File: src/rtl/sync_fifo_flex.sv
// Synchronous FIFO of any depth >= 2 with occupancy count, programmable
// almost-full/almost-empty thresholds, error pulses and optional FWFT output.
module sync_fifo_flex #(
    parameter int unsigned DATA_WIDTH = 6,
    parameter int unsigned DEPTH      = 8,
    parameter int unsigned AF_LEVEL   = DEPTH - 1,
    parameter int unsigned AE_LEVEL   = 1,
    parameter int unsigned FWFT       = 0
) (
    input  logic                         clk,
    input  logic                         rst,
    input  logic                         wr_en,
    input  logic [DATA_WIDTH-1:0]        data_in,
    input  logic                         rd_en,
    output logic [DATA_WIDTH-1:0]        data_out,
    output logic                         full,
    output logic                         empty,
    output logic                         almost_full,
    output logic                         almost_empty,
    output logic [$clog2(DEPTH+1)-1:0]   count,
    output logic                         overflow,
    output logic                         underflow
);

    localparam int unsigned PTR_W = $clog2(DEPTH);
    localparam int unsigned CNT_W = $clog2(DEPTH + 1);

    logic [DATA_WIDTH-1:0] mem [DEPTH];
    logic [PTR_W-1:0]      wr_ptr;
    logic [PTR_W-1:0]      rd_ptr;
    logic [CNT_W-1:0]      count_next;
    logic                  wr_acc;
    logic                  rd_acc;

    // Explicit wrap so non-power-of-two depths never touch unused slots
    function automatic logic [PTR_W-1:0] ptr_inc(input logic [PTR_W-1:0] p);
        return (p == PTR_W'(DEPTH - 1)) ? '0 : p + PTR_W'(1);
    endfunction

    // A write into a full FIFO is accepted when a read frees the head slot
    always_comb begin
        rd_acc     = rd_en & ~empty;
        wr_acc     = wr_en & (~full | rd_en);
        count_next = count;
        case ({wr_acc, rd_acc})
            2'b10:   count_next = count + CNT_W'(1);
            2'b01:   count_next = count - CNT_W'(1);
            default: count_next = count;
        endcase
    end

    always_ff @(posedge clk or posedge rst) begin
        if (rst) begin
            wr_ptr    <= '0;
            rd_ptr    <= '0;
            count     <= '0;
            overflow  <= 1'b0;
            underflow <= 1'b0;
        end else begin
            if (wr_acc) wr_ptr <= ptr_inc(wr_ptr);
            if (rd_acc) rd_ptr <= ptr_inc(rd_ptr);
            count     <= count_next;
            overflow  <= wr_en & ~wr_acc;
            underflow <= rd_en & ~rd_acc;
        end
    end

    // Storage is intentionally left unreset
    always_ff @(posedge clk) begin
        if (wr_acc) mem[wr_ptr] <= data_in;
    end

    assign full         = (count == CNT_W'(DEPTH));
    assign empty        = (count == '0);
    assign almost_full  = (32'(count) >= AF_LEVEL);
    assign almost_empty = (32'(count) <= AE_LEVEL);

    generate
        if (FWFT != 0) begin : g_fwft
            assign data_out = mem[rd_ptr];
        end else begin : g_reg
            always_ff @(posedge clk or posedge rst) begin
                if (rst)         data_out <= '0;
                else if (rd_acc) data_out <= mem[rd_ptr];
            end
        end
    endgenerate

endmodule

File: config.mk
export PLATFORM = asap7
export DESIGN_NAME = sync_fifo_flex
export DESIGN_NICKNAME = d
export VERILOG_FILES = /design/src/rtl/sync_fifo_flex.sv
export SDC_FILE = /design/constraint.sdc
export NUM_CORES = 1
export LEC_CHECK = 0
export BUFFER_PORTS_ARGS = -buffer_cell BUFx2_ASAP7_75t_R
export CAP_MARGIN = 20
export CORE_MARGIN = 1.5
export CORE_UTILIZATION = 44
export CORNER = BC
export DETAILED_ROUTE_END_ITERATION = 16
export PLACE_DENSITY_LB_ADDON = 0.05
export SKIP_LAST_GASP = 1
export SLEW_MARGIN = 20
export SYNTH_ARGS = -nofsm -noshare
export SYNTH_HDL_FRONTEND = slang
export SYNTH_SLANG_ARGS = --single-unit
export TNS_END_PERCENT = 30
File: constraint.sdc
# times in ps, capacitances in fF
create_clock -name clk -period 170 [get_ports clk]
set_input_delay 17 -clock clk [delete_from_list [all_inputs] [get_ports clk]]
set_output_delay 17 -clock clk [all_outputs]
set_load 1 [all_outputs]
==> flow_metrics.py, run 1 <==
metrics = {
    "worst_setup_path": {
        "cp_max_fo": 14,
        "cp.required_ps": 213,
        "r2r_slack_ps": -18,
        "critPathArrivalTime_ps": 231,
        "start_kind": "flop",
        "path_class": "reg2reg",
        "endpoint_kind": "flop",
    },
    "power_and_ir_drop": {
        "power_uw": 3300,
        "p_sw_frac": 0.343,
        "p_clk_frac": 0.136,
        "netSwitchingPower_uw": 1130,
        "p_leak_uw": 0.0349,
        "p_per_area_nw_per_um2": 55300,
        "pwr-share-seq": 0.381,
        "comb_power_share": 0.483,
        "p_int_uw": 2170,
        "ir_drop_mv": 20.8,
    },
    "placed_design": {
        "gp_congestion": 0.514,
        "hpwl_um": 797,
        "dp_slack_ps": -9.78,
        "dp_cells": 513,
        "io_buffers": 25,
    },
    "die": {
        "die_h_um": 13.8,
        "num_io_pins": 26,
        "dieArea_um2": 190,
        "die_w_um": 13.8,
        "core_area_um2": 113,
        "floorplan.initialDensity": 0.453,
        "rows": 39,
    },
    "clock_tree": {
        "cts_tree": "done",
        "numCtsBuffers": 9,
        "cts.sinks": 66,
        "clockRootBuffer": "BUFx4",
        "clockBufferDepth": 2,
        "clk_latency_ps": 46,
        "clk_pin_slew_worst_paths_ps": 17,
        "htreeDepth": 3,
    },
    "run_status": {
        "status": "finished with violations",
        "violations": "setup timing",
    },
    "route": {
        "drt_wl_total_um": 1160,
        "avgRoutedWirePerCell_um": 2.13,
        "via_per_inst": 6.97,
        "drc": 0,
        "dr.pass1.iters": 4,
        "vias": 3808,
        "drt-initial-drc-count": 143,
        "ant_nets": 0,
    },
    "sta": {
        "setup_ws_ps": -17.8,
        "setup_viol": 64,
        "drv_slew": 0,
        "worstMarginPinSlew_ps": 116,
        "hold_violations": 0,
        "slew_headroom": 0.637,
        "rsz0062_at_grt": "yes",
        "period_share": 1.10,
        "fmax_mhz": 5330,
        "hold-worst-slack_ps": 4.15,
        "finalCriticalPeriod_ps": 188,
        "finalClockSkew_ps": 3.08,
    },
    "final_layout": {
        "area_growth_pct": 16.5,
        "fin_nets": 473,
        "fillers": 624,
        "multiInputGateArea_um2": 24.5,
        "layout-drive-gt1-share": 0.368,
        "final_util": 0.527,
        "final_cells": 546,
        "n_antenna_cell": 0,
        "ff_latch_area_um2": 20.8,
    },
    "yosys": {
        "synth_warnings": 1,
        "syn_area_per_cell_um2": 0.130,
        "seq_area_frac_synth": 0.407,
        "yosysTopAreaCellShare": 0.273,
        "synth_seq_cells": 66,
        "synth.distinct_cells": 31,
        "synth_ff_type": "DFFHQNx1",
        "synthMostInstantiatedCell": "INVx1",
        "syn_inst": 394,
        "synth_area_um2": 51.2,
        "synth_common_cells": "INVx1 (62), AND4x1 (52), AO21x2 (48), DFFHQNx1 (48), AO21x1 (25)",
        "ys_async_sr_fraction": 0.273,
        "synth_top_cell_by_area": "DFFHQNx1",
        "synth_area_leaders": "DFFHQNx1 (27%), DFFASRHQNx1 (13%), AND4x1 (10%)",
    },
    "global_route": {
        "grt_overflow": 0,
        "grt_pass1_wl_um": 1770,
        "grt_pass1_vias": 3410,
        "grt_max_degree": 43,
        "gr-usage-all-layers": 0.0723,
    },
    "flow_run": {
        "cap_violations": 0,
    },
    "hold_path": {
        "hold_class": "in2reg",
    },
}
final timing paths:
check | from | to | depth (start not counted)
setup / recovery | count[3]$_DFFE_PP0P_ | mem[7][4]$_DFFE_PP_ | 5
hold / removal | rd_en | underflow$_DFF_PP0_ | 3
setup reg to reg | count[3]$_DFFE_PP0P_ | mem[7][4]$_DFFE_PP_ | 5
hold reg to reg | mem[1][2]$_DFFE_PP_ | mem[1][2]$_DFFE_PP_ | 2
max in group asynchronous | rst | wr_ptr[2]$_DFFE_PP0P_ | 3
min in group asynchronous | rst | data_out[0]$_DFFE_PP0P_ | 3
layout by cell type, fill, tap and decap left out, drive strengths merged:
cell       count
AND4          52
NAND2         20
OA21           2
BUF           82
OR3            3
OA31           7
OR4            2
AND5           2
AND2           6
OAI21          5
TIEHI         18
DFFASRHQN     18
OR5           12
XOR2           1
OAI22          1
XNOR2          4
INV           69
DFFHQN        48
NOR2          16
AND3          11
OA211         15
OR2            1
AO21          73
critical path, stage by stage, from the launching register on:
cell,delay [ps]
DFFASRHQNx1,53
BUFx3,20
OR5x2,52
BUFx6f,23
AND4x1,15
AO21x2,18
routing by layer:
| layer | share of wire | global-route usage | wire length [um] | vias to the layer above |
|---|---|---|---|---|
| M5 | 0.025 | 0.0242 | 29 | 0 |
| M2 | 0.40 | 0.167 | 466 | 2058 |
| M6 | 0 | 0 | 0 | 0 |
| M7 | 0 | 0 | 0 | - |
| M1 | - | - | - | 1494 |
| M3 | 0.49 | 0.141 | 569 | 233 |
| M4 | 0.085 | 0.0199 | 99 | 23 |
through the flow:
| step | instance area [um2] | setup TNS (ps) |
|---|---|---|
| floorplan | 51.9 | -179 |
| global placement | 55.9 | -288 |
| detailed placement | 55.9 | -328 |
| CTS | 58.8 | -556 |
| global route | 59.7 | -949 |
| finish | 59.7 | -790 |
what timing repair did:
action / 4_1_cts / 5_1_grt
resized for setup: 13 / 8
setup endpoints to repair: 61 / 69
hold buffers: 2 / 0
hold endpoints to repair: 15 / 0
setup buffers: 8 / 2
gates cloned: 1 / 4
pin swaps: 6 / 2
cell families after synthesis:
group                  synth area share
flip-flops                        0.407
AND/OR/NAND/NOR                   0.236
other                          0.000854
AO/OA/AOI/OAI                     0.221
buffers and inverters             0.119
XOR/XNOR                         0.0165
power groups by stage:
stage | Combinational (uW) | Clock [uW] | Sequential (uW)
final | 1590 | 449 | 1260
after global routing | 1660 | 471 | 1270
after CTS | 1570 | 452 | 1260
after detailed placement | 1500 | 0 | 1290
after global placement | 1500 | 0 | 1280
after floorplan | 1290 | 0 | 1240
cell type report:
type / count / area share
Tie cell: 18 / 0.0132
Clock buffer: 14 / 0.0274
Clock inverter: 2 / 0.00195
Timing Repair Buffer: 68 / 0.109
Sequential cell: 66 / 0.349
Tap cell: 78 / 0.0381
Inverter: 67 / 0.0516
Multi-Input combinational cell: 233 / 0.410
state kept, by name (all words and copies together) (netlist names):
name,flops
data_out,6
mem,48
overflow,1
wr_ptr,3
underflow,1
count,4
rd_ptr,3
Power figures use the tool's default switching activity.
==> run 2, diff against run 1 <==
Settings changed: CORE_UTILIZATION 44 to 40.
==> flow_metrics.py, run 2 (synthesized netlist as in run 1, its figures left out) <==
metrics = {
    "run_status": {
        "status": "finished with violations",
        "violations": "setup timing",
    },
    "route": {
        "via_per_inst": 6.91,
        "drc": 0,
        "avgRoutedWirePerCell_um": 2.09,
        "vias": 3772,
        "drt_wl_total_um": 1140,
        "drt-initial-drc-count": 130,
        "ant_nets": 0,
        "dr.pass1.iters": 3,
    },
    "worst_setup_path": {
        "path_class": "reg2reg",
        "start_kind": "flop",
        "worst-path-buf-inv": 3,
        "cp.required_ps": 203,
        "slowest_stage": "DFFASRHQNx1",
        "critPathArrivalTime_ps": 215,
        "cp_max_fo": 18,
        "endpoint_kind": "flop",
        "cp_top_family": "simple AND/OR/NAND/NOR gates",
        "path_cells": "BUFx3, INVx2, OR5x2, BUFx6f, AND3x1, XNOR2x1",
        "max_stage_delay_ps": 53,
    },
    "sta": {
        "period_share": 1.07,
        "worstMarginPinSlew_ps": 127,
        "setup_ws_ps": -12.3,
        "setup-tns-final_ps": -550,
        "fmax_mhz": 5490,
        "drv_slew": 0,
        "hold_violations": 0,
        "slew_headroom": 0.602,
        "finalCriticalPeriod_ps": 182,
        "finalClockSkew_ps": 2.84,
        "setup_viol": 62,
        "rsz0062_at_grt": "yes",
    },
    "clock_tree": {
        "cts.sinks": 66,
        "numCtsBuffers": 9,
        "clk_latency_ps": 46,
        "clockRootBuffer": "BUFx4",
        "cts_tree": "done",
        "clk_pin_slew_worst_paths_ps": 16,
        "clockBufferDepth": 2,
        "htreeDepth": 3,
    },
    "die": {
        "num_io_pins": 26,
        "dieArea_um2": 205,
        "die_w_um": 14.3,
        "die_h_um": 14.3,
        "rows": 41,
        "floorplan.initialDensity": 0.410,
        "core_area_um2": 125,
    },
    "final_layout": {
        "layout-drive-gt1-share": 0.375,
        "fin_nets": 469,
        "n_antenna_cell": 0,
        "final_common_cell": "INVx1",
        "mostFrequentLayoutCells": "INVx1 (62), AND4x1 (52), AO21x2 (48), DFFHQNx1 (48), BUFx3 (32)",
        "largest_reg_flops": 48,
        "top_regs": "mem: 48 flops, data_out: 6 flops, count: 4 flops",
        "design_area_um2": 58.7,
        "area_growth_pct": 14.6,
        "largest_register": "mem",
    },
    "power_and_ir_drop": {
        "p_leak_uw": 0.0332,
        "ir_drop_mv": 22.2,
        "p_per_area_nw_per_um2": 54900,
    },
    "placed_design": {
        "place_area_um2": 56.2,
        "gp_congestion": 0.507,
        "hpwl_um": 793,
        "io_buffers": 25,
    },
    "global_route": {
        "grt_max_degree": 33,
        "grt_overflow": 0,
        "gr-usage-all-layers": 0.0671,
        "grt_pass1_wl_um": 1760,
        "grt_pass1_vias": 3324,
    },
    "hold_path": {
        "hold_class": "in2reg",
    },
    "flow_run": {
        "cap_violations": 0,
    },
}
==> run 2: worst paths after layout <==
kind / startpoint / to / slack, ps / cells past startpoint
worst max-delay path: count[0]$_DFFE_PP0P_ / wr_ptr[2]$_DFFE_PP0P_ / -12 / 6
worst min-delay path: rd_en / underflow$_DFF_PP0_ / 3 / 3
worst max register to register: count[0]$_DFFE_PP0P_ / wr_ptr[2]$_DFFE_PP0P_ / -12 / 6
worst min register to register: mem[7][4]$_DFFE_PP_ / mem[7][4]$_DFFE_PP_ / 47 / 2
max in group asynchronous: rst / count[3]$_DFFE_PP0P_ / 135 / 3
min in group asynchronous: rst / data_out[5]$_DFFE_PP0P_ / 10 / 3
==> run 2: final cells by class <==
| cell class | instances | area [um2] |
|---|---|---|
| well taps | 82 | 2.39 |
| flip-flops and latches | 66 | 20.8 |
| clock inverters | 2 | 0.146 |
| clock buffers | 14 | 1.40 |
| multi-input cells | 231 | 24.3 |
| inverters | 67 | 3.08 |
| repair buffers | 66 | 5.79 |
| tie cells | 18 | 0.787 |
| fillers | 695 | 66.2 |
==> run 2: worst min-delay path, stage by stage <==
cell	delay [ps]
BUFx2	10
BUFx2	17
AND2x2	17
==> run 2: report_power, final <==
part / switching (uW) / internal, uW / total (uW)
clock: 212 / 189 / 401
sequential: 161 / 1080 / 1250
combinational: 737 / 835 / 1570
total: 1110 / 2110 / 3220
==> run 2: timing repair <==
item | in CTS | in global routing
hold buffers | 3 | 0
endpoints found under the hold margin | 5 | 0
setup endpoints to repair | 21 | 66
cloned | 0 | 0
pin swaps | 1 | 0
resized for setup | 2 | 4
setup buffers | 6 | 4
==> run 2: metrics by stage <==
stage / instances / hold WS, ps / setup WS (ps) / utilization / power [uW]
2_1_floorplan: 411 / 19.3 / -5.22 / - / 2540
3_3_place_gp: 519 / 41.5 / -1.29 / 0.450 / 2800
3_5_place_dp: 519 / 41.5 / -2.22 / 0.450 / 2800
4_1_cts: 543 / 2.04 / -16.7 / 0.468 / 3220
5_1_grt: 546 / 1.08 / -18.0 / 0.470 / 3340
6_report: 546 / 2.90 / -12.3 / 0.470 / 3220
==> run 2: metal layers <==
metal  wire [um]  vias up  GRT usage
M7             0        -          0
M6             0        0          0
M2           494     2068      0.168
M3           535      204      0.123
M1             -     1480          -
M5            25        0     0.0218
M4            87       20     0.0154
==> run 3, diff against run 2 <==
Settings changed: CORE_ASPECT_RATIO from default to 1.5, HOLD_SLACK_MARGIN from default to 2.0.
==> flow_metrics.py, run 3 (synthesized netlist as in run 1, its figures left out) <==
metrics = {
    "run_status": {
        "status": "finished with violations",
        "violations": "setup timing",
    },
    "power_and_ir_drop": {
        "ir_drop_mv": 10.0,
        "p_leak_uw": 0.0346,
        "p_per_area_nw_per_um2": 55000,
        "power_uw": 3330,
    },
    "die": {
        "dieArea_um2": 206,
        "core_area_um2": 124,
        "die_h_um": 16.9,
        "num_io_pins": 26,
        "die_w_um": 12.2,
        "floorplan.initialDensity": 0.413,
        "rows": 50,
    },
    "sta": {
        "setup_viol": 66,
        "hold-worst-slack_ps": 3.04,
        "setup_ws_ps": -16.8,
        "rsz0062_at_grt": "yes",
        "period_share": 1.10,
        "worstMarginPinSlew_ps": 118,
        "hold_violations": 0,
        "finalClockSkew_ps": 3.44,
        "fmax_mhz": 5350,
        "setup-tns-final_ps": -699,
        "finalCriticalPeriod_ps": 187,
        "drv_slew": 0,
        "slew_headroom": 0.632,
    },
    "clock_tree": {
        "clk_latency_ps": 47,
        "clockBufferDepth": 2,
        "cts_tree": "done",
        "clockRootBuffer": "BUFx4",
        "numCtsBuffers": 9,
        "htreeDepth": 3,
        "cts.sinks": 66,
        "clk_pin_slew_worst_paths_ps": 17,
    },
    "worst_setup_path": {
        "cp-endpoint": "mem[2][0]$_DFFE_PP_",
        "max_stage_delay_ps": 56,
        "path_class": "reg2reg",
        "reg2reg_depth": 5,
        "endpoint_kind": "flop",
        "cp.required_ps": 214,
        "cp_top_family": "simple AND/OR/NAND/NOR gates",
        "start_kind": "flop",
        "r2r_slack_ps": -17,
        "cp_max_fo": 8,
        "crit_start": "count[3]$_DFFE_PP0P_",
        "critPathArrivalTime_ps": 231,
        "path_cells": "BUFx3, OR5x2, BUFx3, AND4x1, AO21x2",
        "reg2reg_from": "count[3]$_DFFE_PP0P_",
        "worst-path-buf-inv": 2,
        "cp_num_cells": 5,
        "slowest_stage": "DFFASRHQNx1",
        "cpMostUsedCell": "BUFx3",
        "r2r_end": "mem[2][0]$_DFFE_PP_",
    },
    "final_layout": {
        "largest_register": "mem",
        "fillers": 714,
        "mostFrequentLayoutCells": "INVx1 (62), AND4x1 (52), AO21x2 (48), DFFHQNx1 (48), BUFx3 (30)",
        "top_regs": "mem: 48 flops, data_out: 6 flops, count: 4 flops",
        "layout-drive-gt1-share": 0.372,
        "design_area_um2": 60.4,
        "area_growth_pct": 18.1,
        "n_antenna_cell": 0,
        "final_common_cell": "INVx1",
        "fin_nets": 475,
        "largest_reg_flops": 48,
    },
    "route": {
        "via_per_inst": 6.76,
        "ant_nets": 0,
        "dr.pass1.iters": 3,
        "vias": 3855,
        "avgRoutedWirePerCell_um": 2.13,
        "drt_wl_total_um": 1210,
        "drt-initial-drc-count": 93,
        "drc": 0,
    },
    "global_route": {
        "grt.busiest_layer": "M3",
        "grt_pass1_vias": 3455,
        "grt_max_degree": 31,
        "m3_usage": 0.164,
        "use_m4": 0.0172,
        "grt_pass1_wl_um": 1860,
        "m2_usage": 0.145,
        "gr-usage-all-layers": 0.0722,
        "grt_overflow": 0,
    },
    "placed_design": {
        "hpwl_um": 879,
        "gp_congestion": 0.561,
        "dp_slack_ps": -9.90,
        "io_buffers": 25,
        "place_area_um2": 57.2,
    },
    "hold_path": {
        "hold_class": "in2reg",
    },
    "flow_run": {
        "cap_violations": 0,
    },
}
-- run 3: worst min path at each step --
stage	startpoint	slack (ps)	cells past startpoint	endpoint
floorplan	rd_en	19	1	underflow$_DFF_PP0_
global placement	rd_en	42	2	underflow$_DFF_PP0_
detailed placement	rd_en	41	2	underflow$_DFF_PP0_
CTS	wr_en	3	3	overflow$_DFF_PP0_
global route	data_in[3]	3	3	mem[7][3]$_DFFE_PP_
finish	data_in[3]	3	3	mem[7][3]$_DFFE_PP_
-- run 3: repair_timing --
action                                  4_1_cts  5_1_grt
gates cloned                                  3        0
hold buffers                                  2        0
gates resized for setup                       9        1
hold endpoints to repair                     20        0
endpoints found under the setup margin       61       65
setup buffers                                 7        2
pin swaps                                     4        1
-- run 3: layout make-up --
class                   count  area (um2)  area share
clock buffers              15        1.68      0.0277
clock inverters             1      0.0729     0.00121
inverters                  67        3.08      0.0509
multi-input cells         232        24.3       0.403
flip-flops and latches     66        20.8       0.344
well taps                 100        2.92      0.0482
tie cells                  18       0.787      0.0130
repair buffers             71        6.75       0.112
-- run 3: stage by stage --
step	utilization	cells
2_1_floorplan	-	411
6_report	0.488	570
3_3_place_gp	0.461	540
5_1_grt	0.488	570
4_1_cts	0.486	568
3_5_place_dp	0.461	540
-- run 3: where the power goes --
group          internal, uW  switching (uW)  total (uW)
combinational           866             754        1620
clock                   232             214         446
sequential             1080             176        1260
-- run 3: metal layers --
metal  share of wire  up-vias  wire [um]
M1                 -     1494          -
M7                 0        -          0
M4             0.062       21         75
M2              0.36     2140        438
M6                 0        0          0
M5             0.021        0         25
M3              0.56      200        673
-- run 3: tightest hold or removal path, stage by stage --
cell and delay, ps:
BUFx2 17, AND4x1 15, AO21x2 14
